[src/rtl/spi_txn_arbiter_if.sv]
// Requester-side bus of the SPI transaction arbiter:
// request level, per-requester cfg/data, grant pulse and response.
interface spi_txn_arbiter_if #(
  parameter int NUM_REQ    = 3,
  parameter int DATA_WIDTH = 32
) ();
  logic [NUM_REQ-1:0]            req;
  logic [NUM_REQ*6-1:0]          req_cfg;
  logic [NUM_REQ*DATA_WIDTH-1:0] req_data;
  logic [NUM_REQ-1:0]            grant;
  logic                          rsp_valid;
  logic [1:0]                    rsp_id;
  logic [DATA_WIDTH-1:0]         rsp_data;
  logic                          rsp_err;
  logic                          busy;

  modport master (
    output req, req_cfg, req_data,
    input  grant, rsp_valid, rsp_id,
    input  rsp_data, rsp_err, busy
  );

  modport slave (
    input  req, req_cfg, req_data,
    output grant, rsp_valid, rsp_id,
    output rsp_data, rsp_err, busy
  );
endinterface

[src/rtl/spi_txn_arbiter.sv]
// Round-robin arbiter and transaction sequencer sharing one
// SPI master between requesters; all outputs registered.
module spi_txn_arbiter #(
  parameter int NUM_REQ        = 3,
  parameter int DATA_WIDTH     = 32,
  parameter int TIMEOUT_CYCLES = 4096
) (
  input  logic                  clk_cpu,
  input  logic                  rst,
  spi_txn_arbiter_if.slave      bus,
  output logic [8:0]            SPI_CTRL,
  output logic [DATA_WIDTH-1:0] SPI_DATA_OUT,
  input  logic [DATA_WIDTH-1:0] SPI_DATA_IN,
  input  logic                  done,
  output logic                  spi_abort
);

  localparam int CW = $clog2(TIMEOUT_CYCLES);
  localparam logic [CW-1:0] CNT_MAX = CW'(TIMEOUT_CYCLES - 1);

  typedef enum logic [2:0] {
    IDLE, FRAME, START, WAIT, RESP, ABORT
  } state_e;

  state_e                state_q, state_d;
  logic [5:0]            cfg_q, cfg_d;
  logic [1:0]            win_q, win_d;
  logic [1:0]            rr_q, rr_d;
  logic [CW-1:0]         cnt_q, cnt_d;
  logic                  st2_q, st2_d;
  logic                  done_d1_q;
  logic [NUM_REQ-1:0]    grant_q, grant_d;
  logic                  rv_q, rv_d;
  logic [1:0]            rid_q, rid_d;
  logic [DATA_WIDTH-1:0] rdat_q, rdat_d;
  logic                  rerr_q, rerr_d;
  logic                  busy_q, busy_d;
  logic [8:0]            ctrl_q, ctrl_d;
  logic [DATA_WIDTH-1:0] dout_q, dout_d;
  logic                  abort_q, abort_d;

  logic       found;
  logic [1:0] pick;
  logic       done_edge;
  logic [5:0] pick_cfg;

  assign done_edge = done & ~done_d1_q;
  assign pick_cfg  = bus.req_cfg[6*int'(pick) +: 6];

  // {ON, MODE, BIT_ORDER, LEN, FRAME_START, START, I_MSK}
  function automatic logic [8:0] ctrl_f(
    input logic [5:0] c,
    input logic       fs,
    input logic       st
  );
    return {1'b1, c[5:1], fs, st, c[0]};
  endfunction

  // First set request at or above rr pointer, wrapping
  always_comb begin
    found = 1'b0;
    pick  = '0;
    for (int k = 0; k < NUM_REQ; k++) begin
      if (!found && bus.req[(int'(rr_q) + k) % NUM_REQ]) begin
        found = 1'b1;
        pick  = 2'((int'(rr_q) + k) % NUM_REQ);
      end
    end
  end

  always_comb begin
    state_d = state_q;
    cfg_d   = cfg_q;
    win_d   = win_q;
    rr_d    = rr_q;
    cnt_d   = cnt_q;
    st2_d   = 1'b0;
    grant_d = '0;
    rv_d    = 1'b0;
    rid_d   = rid_q;
    rdat_d  = rdat_q;
    rerr_d  = 1'b0;
    ctrl_d  = ctrl_q;
    dout_d  = dout_q;
    abort_d = 1'b0;
    unique case (state_q)
      IDLE: begin
        ctrl_d = '0;
        if (found) begin
          state_d = FRAME;
          win_d   = pick;
          grant_d = NUM_REQ'(1) << pick;
          cfg_d   = pick_cfg;
          dout_d  = bus.req_data[DATA_WIDTH*int'(pick) +: DATA_WIDTH];
          rr_d    = (pick == 2'(NUM_REQ - 1)) ? 2'd0 : pick + 2'd1;
          ctrl_d  = ctrl_f(pick_cfg, 1'b1, 1'b0);
        end
      end
      FRAME: begin
        state_d = START;
        cnt_d   = '0;
        ctrl_d  = ctrl_f(cfg_q, 1'b0, 1'b1);
      end
      START: begin
        cnt_d = '0;
        if (st2_q) begin
          state_d = WAIT;
          ctrl_d  = ctrl_f(cfg_q, 1'b0, 1'b0);
        end else begin
          st2_d = 1'b1;
        end
      end
      WAIT: begin
        cnt_d = cnt_q + 1'b1;
        // A done edge in the expiry cycle still counts as success
        if (done_edge) begin
          state_d = RESP;
          rv_d    = 1'b1;
          rid_d   = win_q;
          rdat_d  = SPI_DATA_IN;
          ctrl_d  = '0;
        end else if (cnt_q == CNT_MAX) begin
          state_d = ABORT;
          rv_d    = 1'b1;
          rerr_d  = 1'b1;
          rid_d   = win_q;
          rdat_d  = '0;
          abort_d = 1'b1;
          ctrl_d  = '0;
        end
      end
      RESP, ABORT: begin
        state_d = IDLE;
        ctrl_d  = '0;
      end
      default: begin
        state_d = IDLE;
        ctrl_d  = '0;
      end
    endcase
    busy_d = (state_d != IDLE);
  end

  always_ff @(posedge clk_cpu) begin
    if (rst) begin
      state_q   <= IDLE;
      cfg_q     <= '0;
      win_q     <= '0;
      rr_q      <= '0;
      cnt_q     <= '0;
      st2_q     <= 1'b0;
      done_d1_q <= 1'b0;
      grant_q   <= '0;
      rv_q      <= 1'b0;
      rid_q     <= '0;
      rdat_q    <= '0;
      rerr_q    <= 1'b0;
      busy_q    <= 1'b0;
      ctrl_q    <= '0;
      dout_q    <= '0;
      abort_q   <= 1'b0;
    end else begin
      state_q   <= state_d;
      cfg_q     <= cfg_d;
      win_q     <= win_d;
      rr_q      <= rr_d;
      cnt_q     <= cnt_d;
      st2_q     <= st2_d;
      done_d1_q <= done;
      grant_q   <= grant_d;
      rv_q      <= rv_d;
      rid_q     <= rid_d;
      rdat_q    <= rdat_d;
      rerr_q    <= rerr_d;
      busy_q    <= busy_d;
      ctrl_q    <= ctrl_d;
      dout_q    <= dout_d;
      abort_q   <= abort_d;
    end
  end

  assign bus.grant     = grant_q;
  assign bus.rsp_valid = rv_q;
  assign bus.rsp_id    = rid_q;
  assign bus.rsp_data  = rdat_q;
  assign bus.rsp_err   = rerr_q;
  assign bus.busy      = busy_q;
  assign SPI_CTRL      = ctrl_q;
  assign SPI_DATA_OUT  = dout_q;
  assign spi_abort     = abort_q;

endmodule
[src/flat_wrapper.sv]
// flat-port wrapper written by rule: the top's interface ports become plain ports
module spi_txn_arbiter_flat 
#(
  parameter int NUM_REQ        = 3,
  parameter int DATA_WIDTH     = 32,
  parameter int TIMEOUT_CYCLES = 4096
)
  (clk_cpu, rst, SPI_CTRL, SPI_DATA_OUT, SPI_DATA_IN, done, spi_abort, bus_req, bus_req_cfg, bus_req_data, bus_grant, bus_rsp_valid, bus_rsp_id, bus_rsp_data, bus_rsp_err, bus_busy);
  spi_txn_arbiter_if #(.NUM_REQ(NUM_REQ), .DATA_WIDTH(DATA_WIDTH)) bus_i ();
  input  logic clk_cpu;
  input  logic rst;
  output logic [8:0] SPI_CTRL;
  output logic [DATA_WIDTH-1:0] SPI_DATA_OUT;
  input  logic [DATA_WIDTH-1:0] SPI_DATA_IN;
  input  logic done;
  output logic spi_abort;
  input wire logic [$bits(bus_i.req)-1:0] bus_req;
  input wire logic [$bits(bus_i.req_cfg)-1:0] bus_req_cfg;
  input wire logic [$bits(bus_i.req_data)-1:0] bus_req_data;
  output wire logic [$bits(bus_i.grant)-1:0] bus_grant;
  output wire logic [$bits(bus_i.rsp_valid)-1:0] bus_rsp_valid;
  output wire logic [$bits(bus_i.rsp_id)-1:0] bus_rsp_id;
  output wire logic [$bits(bus_i.rsp_data)-1:0] bus_rsp_data;
  output wire logic [$bits(bus_i.rsp_err)-1:0] bus_rsp_err;
  output wire logic [$bits(bus_i.busy)-1:0] bus_busy;
  assign bus_i.req = bus_req;
  assign bus_i.req_cfg = bus_req_cfg;
  assign bus_i.req_data = bus_req_data;
  assign bus_grant = bus_i.grant;
  assign bus_rsp_valid = bus_i.rsp_valid;
  assign bus_rsp_id = bus_i.rsp_id;
  assign bus_rsp_data = bus_i.rsp_data;
  assign bus_rsp_err = bus_i.rsp_err;
  assign bus_busy = bus_i.busy;
  spi_txn_arbiter #(.NUM_REQ(NUM_REQ), .DATA_WIDTH(DATA_WIDTH), .TIMEOUT_CYCLES(TIMEOUT_CYCLES)) u_core (.clk_cpu(clk_cpu), .rst(rst), .bus(bus_i), .SPI_CTRL(SPI_CTRL), .SPI_DATA_OUT(SPI_DATA_OUT), .SPI_DATA_IN(SPI_DATA_IN), .done(done), .spi_abort(spi_abort));
endmodule
[config.mk]
export PLATFORM = ihp-sg13g2
export DESIGN_NAME = spi_txn_arbiter_flat
export DESIGN_NICKNAME = d
export VERILOG_FILES = /design/src/rtl/spi_txn_arbiter_if.sv /design/src/rtl/spi_txn_arbiter.sv /design/src/flat_wrapper.sv
export SDC_FILE = /design/constraint.sdc
export NUM_CORES = 1
export LEC_CHECK = 0
export CAP_MARGIN = 10
export CORE_AREA = 20 20 143 146
export CTS_BUF_LIST = sg13g2_buf_8
export DETAILED_ROUTE_END_ITERATION = 16
export DIE_AREA = 0 0 163 166
export DONT_BUFFER_PORTS = 1
export PLACE_DENSITY = 0.89
export SETUP_SLACK_MARGIN = 0.05
export SLEW_MARGIN = 20
export SYNTH_ARGS = -nofsm -noshare
export SYNTH_HDL_FRONTEND = slang
export SYNTH_SLANG_ARGS = --single-unit
[constraint.sdc]
create_clock -name clk_cpu -period 2.3 [get_ports clk_cpu]
set_input_delay 0.115 -clock clk_cpu [delete_from_list [all_inputs] [get_ports clk_cpu]]
set_output_delay 0.115 -clock clk_cpu [all_outputs]
set_load 0.01 [all_outputs]
==> results of run 1 <==
[layout make-up]
class                           count  area (sq um)
Clock buffer                       17           401
Clock inverter                      5          27.2
Fill cell                         633          3360
Inverter                           43           234
Multi-Input combinational cell    403          3830
Sequential cell                   107          5240
Tie cell                          107           777
Timing Repair Buffer               85           929
[layout by cell type, fill, tap and decap left out, types with 8 or more instances in the layout]
| master | instances |
|---|---|
| inv_1 | 48 |
| buf_8 | 18 |
| nand3_1 | 9 |
| nand4_1 | 8 |
| nand3b_1 | 34 |
| nand2b_1 | 41 |
| dlygate4sd3_1 | 32 |
| buf_1 | 49 |
| xor2_1 | 8 |
| nor2_1 | 36 |
| o21ai_1 | 140 |
| nor2b_1 | 13 |
| dfrbpq_1 | 107 |
| tiehi | 107 |
| nand2_1 | 54 |
| a21oi_1 | 20 |
[worst max-delay path, cell delays in order, from the launching register on]
cell,delay [ps]
dfrbpq_1,210
buf_1,170
nand3b_1,220
nand3_1,180
and2_1,210
buf_1,190
buf_1,220
o21ai_1,100
o21ai_1,110
[power groups by stage]
stage | clock network [mW] | registers, mW | logic [mW]
floorplan | 0 | 3.11 | 0.663
global placement | 0 | 3.20 | 0.704
detailed placement | 0 | 3.21 | 0.739
CTS | 0.996 | 3.19 | 0.783
global route | 1.06 | 3.21 | 0.911
finish | 0.986 | 3.17 | 0.816
[worst max path at each step]
stage | from | end | slack [ps] | cells after the start
after floorplan | u_core.cnt_q[7]$_SDFFE_PP0P_ | u_core.bus.rsp_data[10]$_SDFFE_PP0P_ | 1130 | 7
after global placement | u_core.rr_q[1]$_SDFFE_PP0P_ | u_core.SPI_DATA_OUT[19]$_SDFFE_PP0P_ | 690 | 7
after detailed placement | u_core.rr_q[1]$_SDFFE_PP0P_ | u_core.SPI_DATA_OUT[18]$_SDFFE_PP0P_ | 570 | 8
after CTS | u_core.rr_q[1]$_SDFFE_PP0P_ | u_core.SPI_DATA_OUT[18]$_SDFFE_PP0P_ | 560 | 8
after global routing | u_core.rr_q[1]$_SDFFE_PP0P_ | u_core.SPI_DATA_OUT[18]$_SDFFE_PP0P_ | 310 | 8
final | u_core.rr_q[1]$_SDFFE_PP0P_ | u_core.SPI_DATA_OUT[18]$_SDFFE_PP0P_ | 540 | 8
[routing by layer]
metal	part of all wire, %	up-vias	track usage, %	wire length [um]
Metal4	5.4	0	0.560	1260
Metal5	0	-	0	0
Metal3	42	207	17.0	9860
Metal2	53	2196	30.0	12300
Metal1	-	2332	-	-
[registers in the layout, summed over array words and instances (netlist names)]
register / cells
u_core.SPI_DATA_OUT: 32
u_core.SPI_CTRL: 9
u_core.cfg_q: 6
u_core.state_q: 3
u_core.done_d1_q: 1
u_core.bus.rsp_data: 32
u_core.st2_q: 1
u_core.cnt_q: 12
u_core.bus.grant: 3
u_core.bus.busy: 1
u_core.bus.rsp_valid: 1
u_core.bus.rsp_id: 2
u_core.win_q: 1
u_core.bus.rsp_err: 1
u_core.rr_q: 2
[per-stage QoR]
| stage | hold slack, ps | power (mW) | std cells | cell area, sq um | setup WS, ps |
|---|---|---|---|---|---|
| after global routing | 7.09 | 5.17 | 767 | 11400 | 308 |
| after floorplan | 205 | 3.77 | 710 | 10800 | 1130 |
| after detailed placement | 192 | 3.95 | 709 | 10500 | 575 |
| final | 22.5 | 4.98 | 767 | 11400 | 539 |
| after CTS | 2.14 | 4.97 | 763 | 11400 | 559 |
| after global placement | 201 | 3.91 | 709 | 10500 | 685 |
[logic make-up after synthesis]
kind of cell    after synthesis  synth area share [%]
buf+inv                      93                  9.03
simple gates                214                  19.7
mux                           1                 0.182
xor+xnor                     13                  1.89
compound gates              175                  16.6
flops                       107                  52.5
other cells                   1                0.0727
[timing repair]
| item | CTS | global route |
|---|---|---|
| hold buffers | 32 | 0 |
| hold endpoints to repair | 52 | 0 |
| setup buffers | 0 | 0 |
==> reports/results.ini, run 1 <==
[floorplan]
core_sq_mm=0.0148
ios=234
std_cell_rows=32
dieArea_sq_mm=0.0271
tapCellCount=0
fp.dieW_um=163
die_h_um=166
start_util_pct=67.4

[power]
power_frac_seq_pct=63.8
vdd_ir_drop_max_v=0.0131
p_sw_share_pct=23.5
p_per_area_mw_per_mm2=435
power.share.clock_pct=19.8
p_leak_nw=272
intPower_mw=3.80
power_frac_comb_pct=16.4
p_sw_mw=1.17

[clock_tree]
cts_tree=built
cts_resized=0
clock_latency_ps=230
clk_pin_slew_ps=30
cts_sinks=107
root_buffer=buf_8
htree_levels=4
cts_made_buffers=17
clock_path_buffers=2

[timing]
setup-tns-final_ps=0
fin_crit_ps=1760
min_period_over_period_pct=76.5
setup_viol=0
timing.final.max_slew_violations=0
slew_headroom_pct=78.5
rsz0062_at_grt=false
finalHoldViolations=0
drv_fanout=1
worstMarginPinSlew_ps=540
clock-skew-final_ps=5.94
fmax_mhz=568

[logic_synthesis]
yosys_warnings=1
ys_seq_area_share_pct=52.5
synth_top_area_share_pct=52.5
synth_area_sq_mm=0.00998
synth_top_cells_by_area=dfrbpq_1 53%, o21ai_1 13%, nand3b_1 4.3%
syn_area_per_cell_sq_um=16.5
netlist_instances=604
yosysTopAreaCell=dfrbpq_1
synthTopCellsByCount=140 x o21ai_1, 107 x dfrbpq_1, 54 x nand2_1, 43 x inv_1, 41 x nand2b_1
yosysMostFrequentCell=o21ai_1
ys_ff_latch=107
synthFlopType=dfrbpq_1
yosysUniqueCellTypes=33

[critical_path]
cp.required_ps=2390
arrival_ps=1850
end_kind=flip-flop
r2r_start=u_core.rr_q[1]$_SDFFE_PP0P_
ff2ff_path_depth=8
worstPathMaxFanout=8
crit_type=flip-flop to flip-flop
critPathLaunchType=flip-flop
r2r_end=u_core.SPI_DATA_OUT[18]$_SDFFE_PP0P_
rrSetupSlack_ps=540

[grt]
grt_pass1_vias=4569
grt_max_degree=39
overflow=0
grt.total_usage_pct=11.5
grt_pass1_wl_um=34700
antenna_found_initial=0

[route]
drt-initial-drc-count=301
post_drt_wl_per_cell_um=30.6
drc=0
wl_um=23500
dr.pass1.iters=4
via_count=4735
via_per_inst=6.17
ant_nets=0

[layout]
area_growth_pct=14.6
nets=916
n_antenna_cell=0
drive_gt1_share_pct=3.52
finish.utilization_pct=77.3

[run_status]
violations=fanout limit
status=finished with violations

[job]
drv_cap=0

[min_path]
min_path_cells=2
min_to=u_core.bus.rsp_data[8]$_SDFFE_PP0P_
hold_class=input pin to flip-flop
worstHoldStart=SPI_DATA_IN[8]

[placed_design]
place_congestion=0.646
place_hpwl_um=17600
portBuffers=0

No activity file was read; power rests on OpenSTA's default activity.
==> run 2: changes to the inputs <==
--- a/config.mk
+++ b/config.mk
@@ -5,13 +5,14 @@
 export SDC_FILE = /design/constraint.sdc
 export NUM_CORES = 1
 export LEC_CHECK = 0
+export ABC_AREA = 1
 export CAP_MARGIN = 10
-export CORE_AREA = 20 20 143 146
+export CORE_AREA = 20 20 148 151
 export CTS_BUF_LIST = sg13g2_buf_8
 export DETAILED_ROUTE_END_ITERATION = 16
-export DIE_AREA = 0 0 163 166
+export DIE_AREA = 0 0 168 171
 export DONT_BUFFER_PORTS = 1
-export PLACE_DENSITY = 0.89
+export PLACE_DENSITY = 0.84
 export SETUP_SLACK_MARGIN = 0.05
 export SLEW_MARGIN = 20
 export SYNTH_ARGS = -nofsm -noshare
==> constraint.sdc (replaced) <==
create_clock -name clk_cpu -period 1.75 [get_ports clk_cpu]
set_input_delay 0.0875 -clock clk_cpu [delete_from_list [all_inputs] [get_ports clk_cpu]]
set_output_delay 0.0875 -clock clk_cpu [all_outputs]
set_load 0.01 [all_outputs]
==> reports/results.ini, run 2 <==
[run_status]
status=finished with violations
violations=fanout limit

[clock_tree]
cts_tree=built
cts_made_buffers=17  ; unchanged
clk_pin_slew_ps=30  ; about the same
root_buffer=buf_8
clock_latency_ps=230  ; about the same
htree_levels=4  ; unchanged
cts_sinks=107  ; unchanged
clock_path_buffers=2  ; unchanged

[floorplan]
ios=234  ; unchanged
die_h_um=171  ; +3.0%
tapCellCount=0  ; unchanged
dieArea_sq_mm=0.0287  ; +6.2%
std_cell_rows=33  ; +3.1%
core_sq_mm=0.0159  ; +7.6%
fp.dieW_um=168  ; +3.1%
start_util_pct=64.1  ; -3.3 points

[timing]
min_period_over_period_pct=90.9  ; +14 points
rsz0062_at_grt=false
worstMarginPinSlew_ps=349  ; -191 ps
fin_crit_ps=1590  ; -170 ps
timing.final.max_slew_violations=0  ; unchanged
setup-tns-final_ps=0  ; unchanged
clock-skew-final_ps=3.67  ; -2.27 ps
drv_fanout=1  ; unchanged
setup_viol=0  ; unchanged
slew_headroom_pct=86.1  ; +7.6 points
fmax_mhz=629  ; +11%
finalHoldViolations=0  ; unchanged

[critical_path]
critPathTopFamily=simple AND/OR/NAND/NOR gates
critPathLaunchType=flip-flop
end_kind=flip-flop
slowest_delay_ps=240  ; +20 ps
arrival_ps=1690  ; -160 ps
r2r_start=u_core.rr_q[1]$_SDFFE_PP0P_
path_buf_inv=2  ; -1
rrSetupSlack_ps=160  ; -380 ps
r2r_end=u_core.SPI_DATA_OUT[10]$_SDFFE_PP0P_
cpMaxStageDelayCell=dfrbpq_1
worst-path-stages=11  ; +3
ff2ff_path_depth=11  ; +3
crit_type=flip-flop to flip-flop
cp.required_ps=1850  ; -540 ps
worstPathCellList=xnor2_1 -> nand2_1 -> nand2_2 -> nor2_2 -> a21oi_2 -> buf_2 -> buf_1 -> nor2_1 -> a21oi_1 -> nand2_1 -> a21oi_1
worstPathMaxFanout=8  ; unchanged

[placed_design]
place_hpwl_um=18600  ; +5.7%
place_congestion=0.647  ; +0.29%
dp_cells=776  ; +9.4%
portBuffers=0  ; unchanged

[logic_synthesis]
ys_seq_area_share_pct=51.3  ; -1.2 points
synthTopCellsByCount=107 x dfrbpq_1, 96 x nor2_1, 90 x a21oi_1, 71 x nand2_1, 56 x inv_1
yosys_warnings=1  ; unchanged
netlist_instances=663  ; +9.8%
yosysUniqueCellTypes=31  ; -6.1%
synth_top_area_share_pct=51.3  ; -1.2 points
synth_top_cells_by_area=dfrbpq_1 51%, a21oi_1 8.0%, nor2_1 6.8%
ys_ff_latch=107  ; unchanged
synthFlopType=dfrbpq_1
yosysTopAreaCell=dfrbpq_1
synth_area_sq_mm=0.0102  ; +2.3%
yosysMostFrequentCell=dfrbpq_1
syn_area_per_cell_sq_um=15.4  ; -6.8%

[grt]
grt_pass1_vias=4738  ; +3.7%
grt.total_usage_pct=10.8  ; -0.70 points
antenna_found_initial=0  ; unchanged
grt_max_degree=49  ; +26%
grt_pass1_wl_um=34500  ; -0.37%
overflow=0  ; unchanged

[power]
total_power_mw=7.18  ; +44%
p_leak_nw=326  ; +20%
p_per_area_mw_per_mm2=607  ; +40%
vdd_ir_drop_max_v=0.0116  ; -12%

[layout]
drive_gt1_share_pct=10.2  ; +6.6 points
mostFrequentLayoutCells=107 x dfrbpq_1, 107 x tiehi, 96 x nor2_1
finish.utilization_pct=74.3  ; -3.0 points
fillCellCount=700  ; +11%
fin_cells=836  ; +9.0%
nets=985  ; +7.5%
area_growth_pct=15.8
n_antenna_cell=0  ; unchanged

[route]
via_per_inst=5.83  ; -5.6%
dr.pass1.iters=4  ; unchanged
drc=0  ; unchanged
drt-initial-drc-count=255  ; -15%
wl_um=23900  ; +1.8%
ant_nets=0  ; unchanged
post_drt_wl_per_cell_um=28.6  ; -6.6%
via_count=4873  ; +2.9%

[min_path]
min_path_cells=2  ; unchanged
min_to=u_core.bus.rsp_data[17]$_SDFFE_PP0P_
worstHoldStart=SPI_DATA_IN[17]
hold_class=input pin to flip-flop

[job]
drv_cap=0  ; unchanged

run 2: cell count changes after synthesis, sizes merged, moves of 6 or more:
cell,previous run,this run
nor3,7,19
a22oi,1,32
nand4,8,2
inv,43,63
nand2,54,82
nand3b,34,0
buf,50,41
o21ai,140,38
nor2,36,101
a221oi,7,0
xor2,8,0
a21oi,22,92
run 2: worst max-delay path by stage:
stage / startpoint / end / slack, ps
6_report: u_core.rr_q[1]$_SDFFE_PP0P_ / u_core.SPI_DATA_OUT[10]$_SDFFE_PP0P_ / 160
5_1_grt: u_core.rr_q[1]$_SDFFE_PP0P_ / u_core.SPI_DATA_OUT[27]$_SDFFE_PP0P_ / 60
4_1_cts: u_core.rr_q[1]$_SDFFE_PP0P_ / u_core.SPI_DATA_OUT[20]$_SDFFE_PP0P_ / 140
3_5_place_dp: u_core.rr_q[1]$_SDFFE_PP0P_ / u_core.SPI_DATA_OUT[2]$_SDFFE_PP0P_ / 40
3_3_place_gp: u_core.rr_q[0]$_SDFFE_PP0P_ / u_core.SPI_DATA_OUT[30]$_SDFFE_PP0P_ / 170
2_1_floorplan: u_core.rr_q[0]$_SDFFE_PP0P_ / u_core.SPI_DATA_OUT[14]$_SDFFE_PP0P_ / 590
run 2: what timing repair did:
| item | in CTS | in global routing |
|---|---|---|
| pin swaps | 0 | 2 |
| endpoints found under the setup margin | 6 | 26 |
| setup buffers | 0 | 3 |
| hold buffers | 26 | 1 |
| endpoints found under the hold margin | 48 | 1 |
| resized for setup | 1 | 4 |
run 2: report_power, final:
| part | internal (mW) | total, mW | switching, mW |
|---|---|---|---|
| Combinational | 0.667 | 1.76 | 1.10 |
| Clock | 0.717 | 1.30 | 0.579 |
| Sequential | 3.84 | 4.12 | 0.276 |
run 2: layout make-up:
type	instances	area, sq um	share of cell area [%]
clock buffer	17	401	3.39
clock inverter	5	27.2	0.230
inverter	63	363	3.07
multi-input combinational	451	4080	34.5
sequential	107	5240	44.3
tie	107	777	6.57
timing repair buffer	86	938	7.93
run 2: through the flow:
stage | hold WS, ps | setup slack (ps) | area (sq um)
after global routing | 8.56 | 58.5 | 11800
after detailed placement | 166 | 39.2 | 10900
after floorplan | 178 | 592 | 11000
final | 15.4 | 160 | 11800
after CTS | 0.455 | 138 | 11700
after global placement | 163 | 170 | 10900
run 2: cells by family after synthesis:
family,synth area share [%]
other,0.0711
buffers and inverters,8.74
and+or+nand+nor,24.7
AOI/OAI and AO/OA,15.1
DFF,51.3
xor gates and xnor gates,0.142
run 2: worst reg2reg max path: cells and delay by family, from the launching register on:
kind / cells / stage delay [ps]
AND/OR/NAND/NOR: 5 / 400
flip-flops: 1 / 240
XOR/XNOR: 1 / 200
buffers and inverters: 2 / 320
AO/OA/AOI/OAI: 3 / 330
run 2: routing by layer:
| metal | wire (um) | global-route usage (%) |
|---|---|---|
| Metal2 | 12800 | 28.5 |
| Metal3 | 10200 | 16.2 |
| Metal4 | 838 | 0.226 |
| Metal5 | 0 | 0 |
==> run 3: changes to the inputs <==
--- a/config.mk
+++ b/config.mk
@@ -7,12 +7,12 @@
 export LEC_CHECK = 0
 export ABC_AREA = 1
 export CAP_MARGIN = 10
-export CORE_AREA = 20 20 148 151
+export CORE_AREA = 20 20 181 184
 export CTS_BUF_LIST = sg13g2_buf_8
 export DETAILED_ROUTE_END_ITERATION = 16
-export DIE_AREA = 0 0 168 171
+export DIE_AREA = 0 0 201 204
 export DONT_BUFFER_PORTS = 1
-export PLACE_DENSITY = 0.84
+export PLACE_DENSITY = 0.58
 export SETUP_SLACK_MARGIN = 0.05
 export SLEW_MARGIN = 20
 export SYNTH_ARGS = -nofsm -noshare
==> constraint.sdc (replaced) <==
create_clock -name clk_cpu -period 2 [get_ports clk_cpu]
set_input_delay 0.1 -clock clk_cpu [delete_from_list [all_inputs] [get_ports clk_cpu]]
set_output_delay 0.1 -clock clk_cpu [all_outputs]
set_load 0.01 [all_outputs]
==> reports/results.ini, run 3 (synthesis gave the netlist of run 2 again) <==
[critical_path]
path_common_cell=nor2_1
worstPathMaxFanout=8  ; unchanged
crit_type=flip-flop to flip-flop
rrSetupSlack_ps=250  ; +90 ps
r2r_end=u_core.bus.rsp_data[2]$_SDFFE_PP0P_
crit_start=u_core.state_q[0]$_SDFF_PP0_
r2r_start=u_core.state_q[0]$_SDFF_PP0_
cpMaxStageDelayCell=dlygate4sd3_1
cp.required_ps=2120  ; +270 ps
arrival_ps=1870  ; +180 ps
end_kind=flip-flop
ff2ff_path_depth=7  ; -4
slowest_delay_ps=370  ; +130 ps
crit_path_end=u_core.bus.rsp_data[2]$_SDFFE_PP0P_
worstPathCellList=nand3_1 -> nor2_1 -> buf_8 -> buf_1 -> a22oi_1 -> nor2_1 -> dlygate4sd3_1
critPathLaunchType=flip-flop

[clock_tree]
cts_tree=built
htree_levels=4  ; unchanged
cts_resized=0  ; -1
cts_made_buffers=17  ; unchanged
clk_pin_slew_ps=30  ; about the same
root_buffer=buf_8
clock_latency_ps=240  ; about the same
cts_sinks=107  ; unchanged
clock_path_buffers=2  ; unchanged

[layout]
ff_latch_area_sq_mm=0.00524  ; unchanged
n_antenna_cell=0  ; unchanged
fillCellCount=1550  ; +120%
drive_gt1_share_pct=9.61  ; -0.56 points
mostFrequentLayoutCells=107 x dfrbpq_1, 107 x tiehi, 96 x nor2_1
finish.utilization_pct=46.7  ; -28 points
nets=992  ; +0.71%
multiInputGateArea_sq_mm=0.00407  ; -0.13%
area_growth_pct=16.6

[route]
via_count=4765  ; -2.2%
post_drt_wl_per_cell_um=29.1  ; +1.8%
dr.pass1.iters=4  ; unchanged
wl_um=24500  ; +2.6%
drc=0  ; unchanged
drt-initial-drc-count=166  ; -35%
via_per_inst=5.65  ; -3.0%
ant_nets=0  ; unchanged

[floorplan]
fp.dieW_um=201  ; +20%
core_sq_mm=0.0255  ; +60%
start_util_pct=40.0  ; -24 points
tapCellCount=0  ; unchanged
std_cell_rows=42  ; +27%
ios=234  ; unchanged
dieArea_sq_mm=0.0410  ; +43%
die_h_um=204  ; +19%

[timing]
finalHoldViolations=0  ; unchanged
slew_headroom_pct=85.7  ; -0.36 points
timing.final.max_slew_violations=0  ; unchanged
rsz0062_at_grt=false
holdWs_ps=17.9  ; +2.47 ps
clock-skew-final_ps=6.28  ; +2.62 ps
setup-tns-final_ps=0  ; unchanged
fin_crit_ps=1750  ; +158 ps
drv_fanout=1  ; unchanged
setup_viol=0  ; unchanged
min_period_over_period_pct=87.4  ; -3.4 points
worstMarginPinSlew_ps=358  ; +8.94 ps
fmax_mhz=572  ; -9.1%

[placed_design]
place_hpwl_um=19600  ; +5.6%
portBuffers=0  ; unchanged
place_congestion=0.621  ; -4.0%

[job]
drv_cap=0  ; unchanged

[grt]
overflow=0  ; unchanged
grt_max_degree=48  ; -2.0%
grt.total_usage_pct=7.93  ; -2.9 points
antenna_found_initial=0  ; unchanged
grt_pass1_vias=4864  ; +2.7%
grt_pass1_wl_um=35800  ; +3.8%

[power]
p_leak_nw=901  ; +180%
p_per_area_mw_per_mm2=529  ; -13%
vdd_ir_drop_max_v=0.00528  ; -54%

[min_path]
hold_class=input pin to flip-flop

[run_status]
status=finished with violations
violations=fanout limit

==> run 3: per-stage QoR <==
stage                     power, mW  std cells  cell area, sq um  worst slack [ps]
after detailed placement       5.15        782             10900               312
after floorplan                4.88        769             11000               842
after CTS                      6.36        835             11900               240
after global placement         5.10        782             10900               419
final                          6.30        843             11900               251
after global routing           6.65        843             11900              89.5
==> run 3: critical path, delay by kind of cell (launching register included) <==
family / cells / cell delay, ps
buffers and inverters: 3 / 670
AND/OR/NAND/NOR: 3 / 660
flip-flops: 1 / 210
AO/OA/AOI/OAI: 1 / 90
==> run 3: how the worst min path moves through the flow <==
stage	start	to	slack, ps	cells past startpoint
floorplan	done	u_core.done_d1_q$_SDFF_PP0_	190	1
global placement	rst	u_core.bus.rsp_data[8]$_SDFFE_PP0P_	180	1
detailed placement	rst	u_core.bus.rsp_data[2]$_SDFFE_PP0P_	180	1
CTS	SPI_DATA_IN[6]	u_core.bus.rsp_data[6]$_SDFFE_PP0P_	2	2
global route	SPI_DATA_IN[28]	u_core.bus.rsp_data[28]$_SDFFE_PP0P_	2	2
finish	SPI_DATA_IN[6]	u_core.bus.rsp_data[6]$_SDFFE_PP0P_	20	2
==> run 3: cell type report <==
cell class                 instances  area share [%]
clock buffer                      17            3.37
clock inverter                     5           0.228
inverter                          63            3.05
multi-input combinational        451            34.2
sequential                       107            44.0
tie                              107            6.52
timing repair buffer              93            8.64
==> run 3: per-layer routing <==
layer   wire length, um  global-route usage, %  part of all wire [%]  up-vias
Metal1                -                      -                     -     2497
Metal2            13100                   20.1                    54     2200
Metal3            10800                   12.3                    44       68
Metal4              570                      0                   2.3        0
Metal5                0                      0                     0        -
==> run 3: power by group <==
part / internal (mW) / switching (mW) / total, mW
combinational: 0.585 / 0.961 / 1.55
clock: 0.627 / 0.515 / 1.14
sequential: 3.36 / 0.245 / 3.61
==> run 3: timing repair <==
action                    CTS  global route
hold endpoints to repair   47             0
setup buffers               0             0
hold buffers               31             0
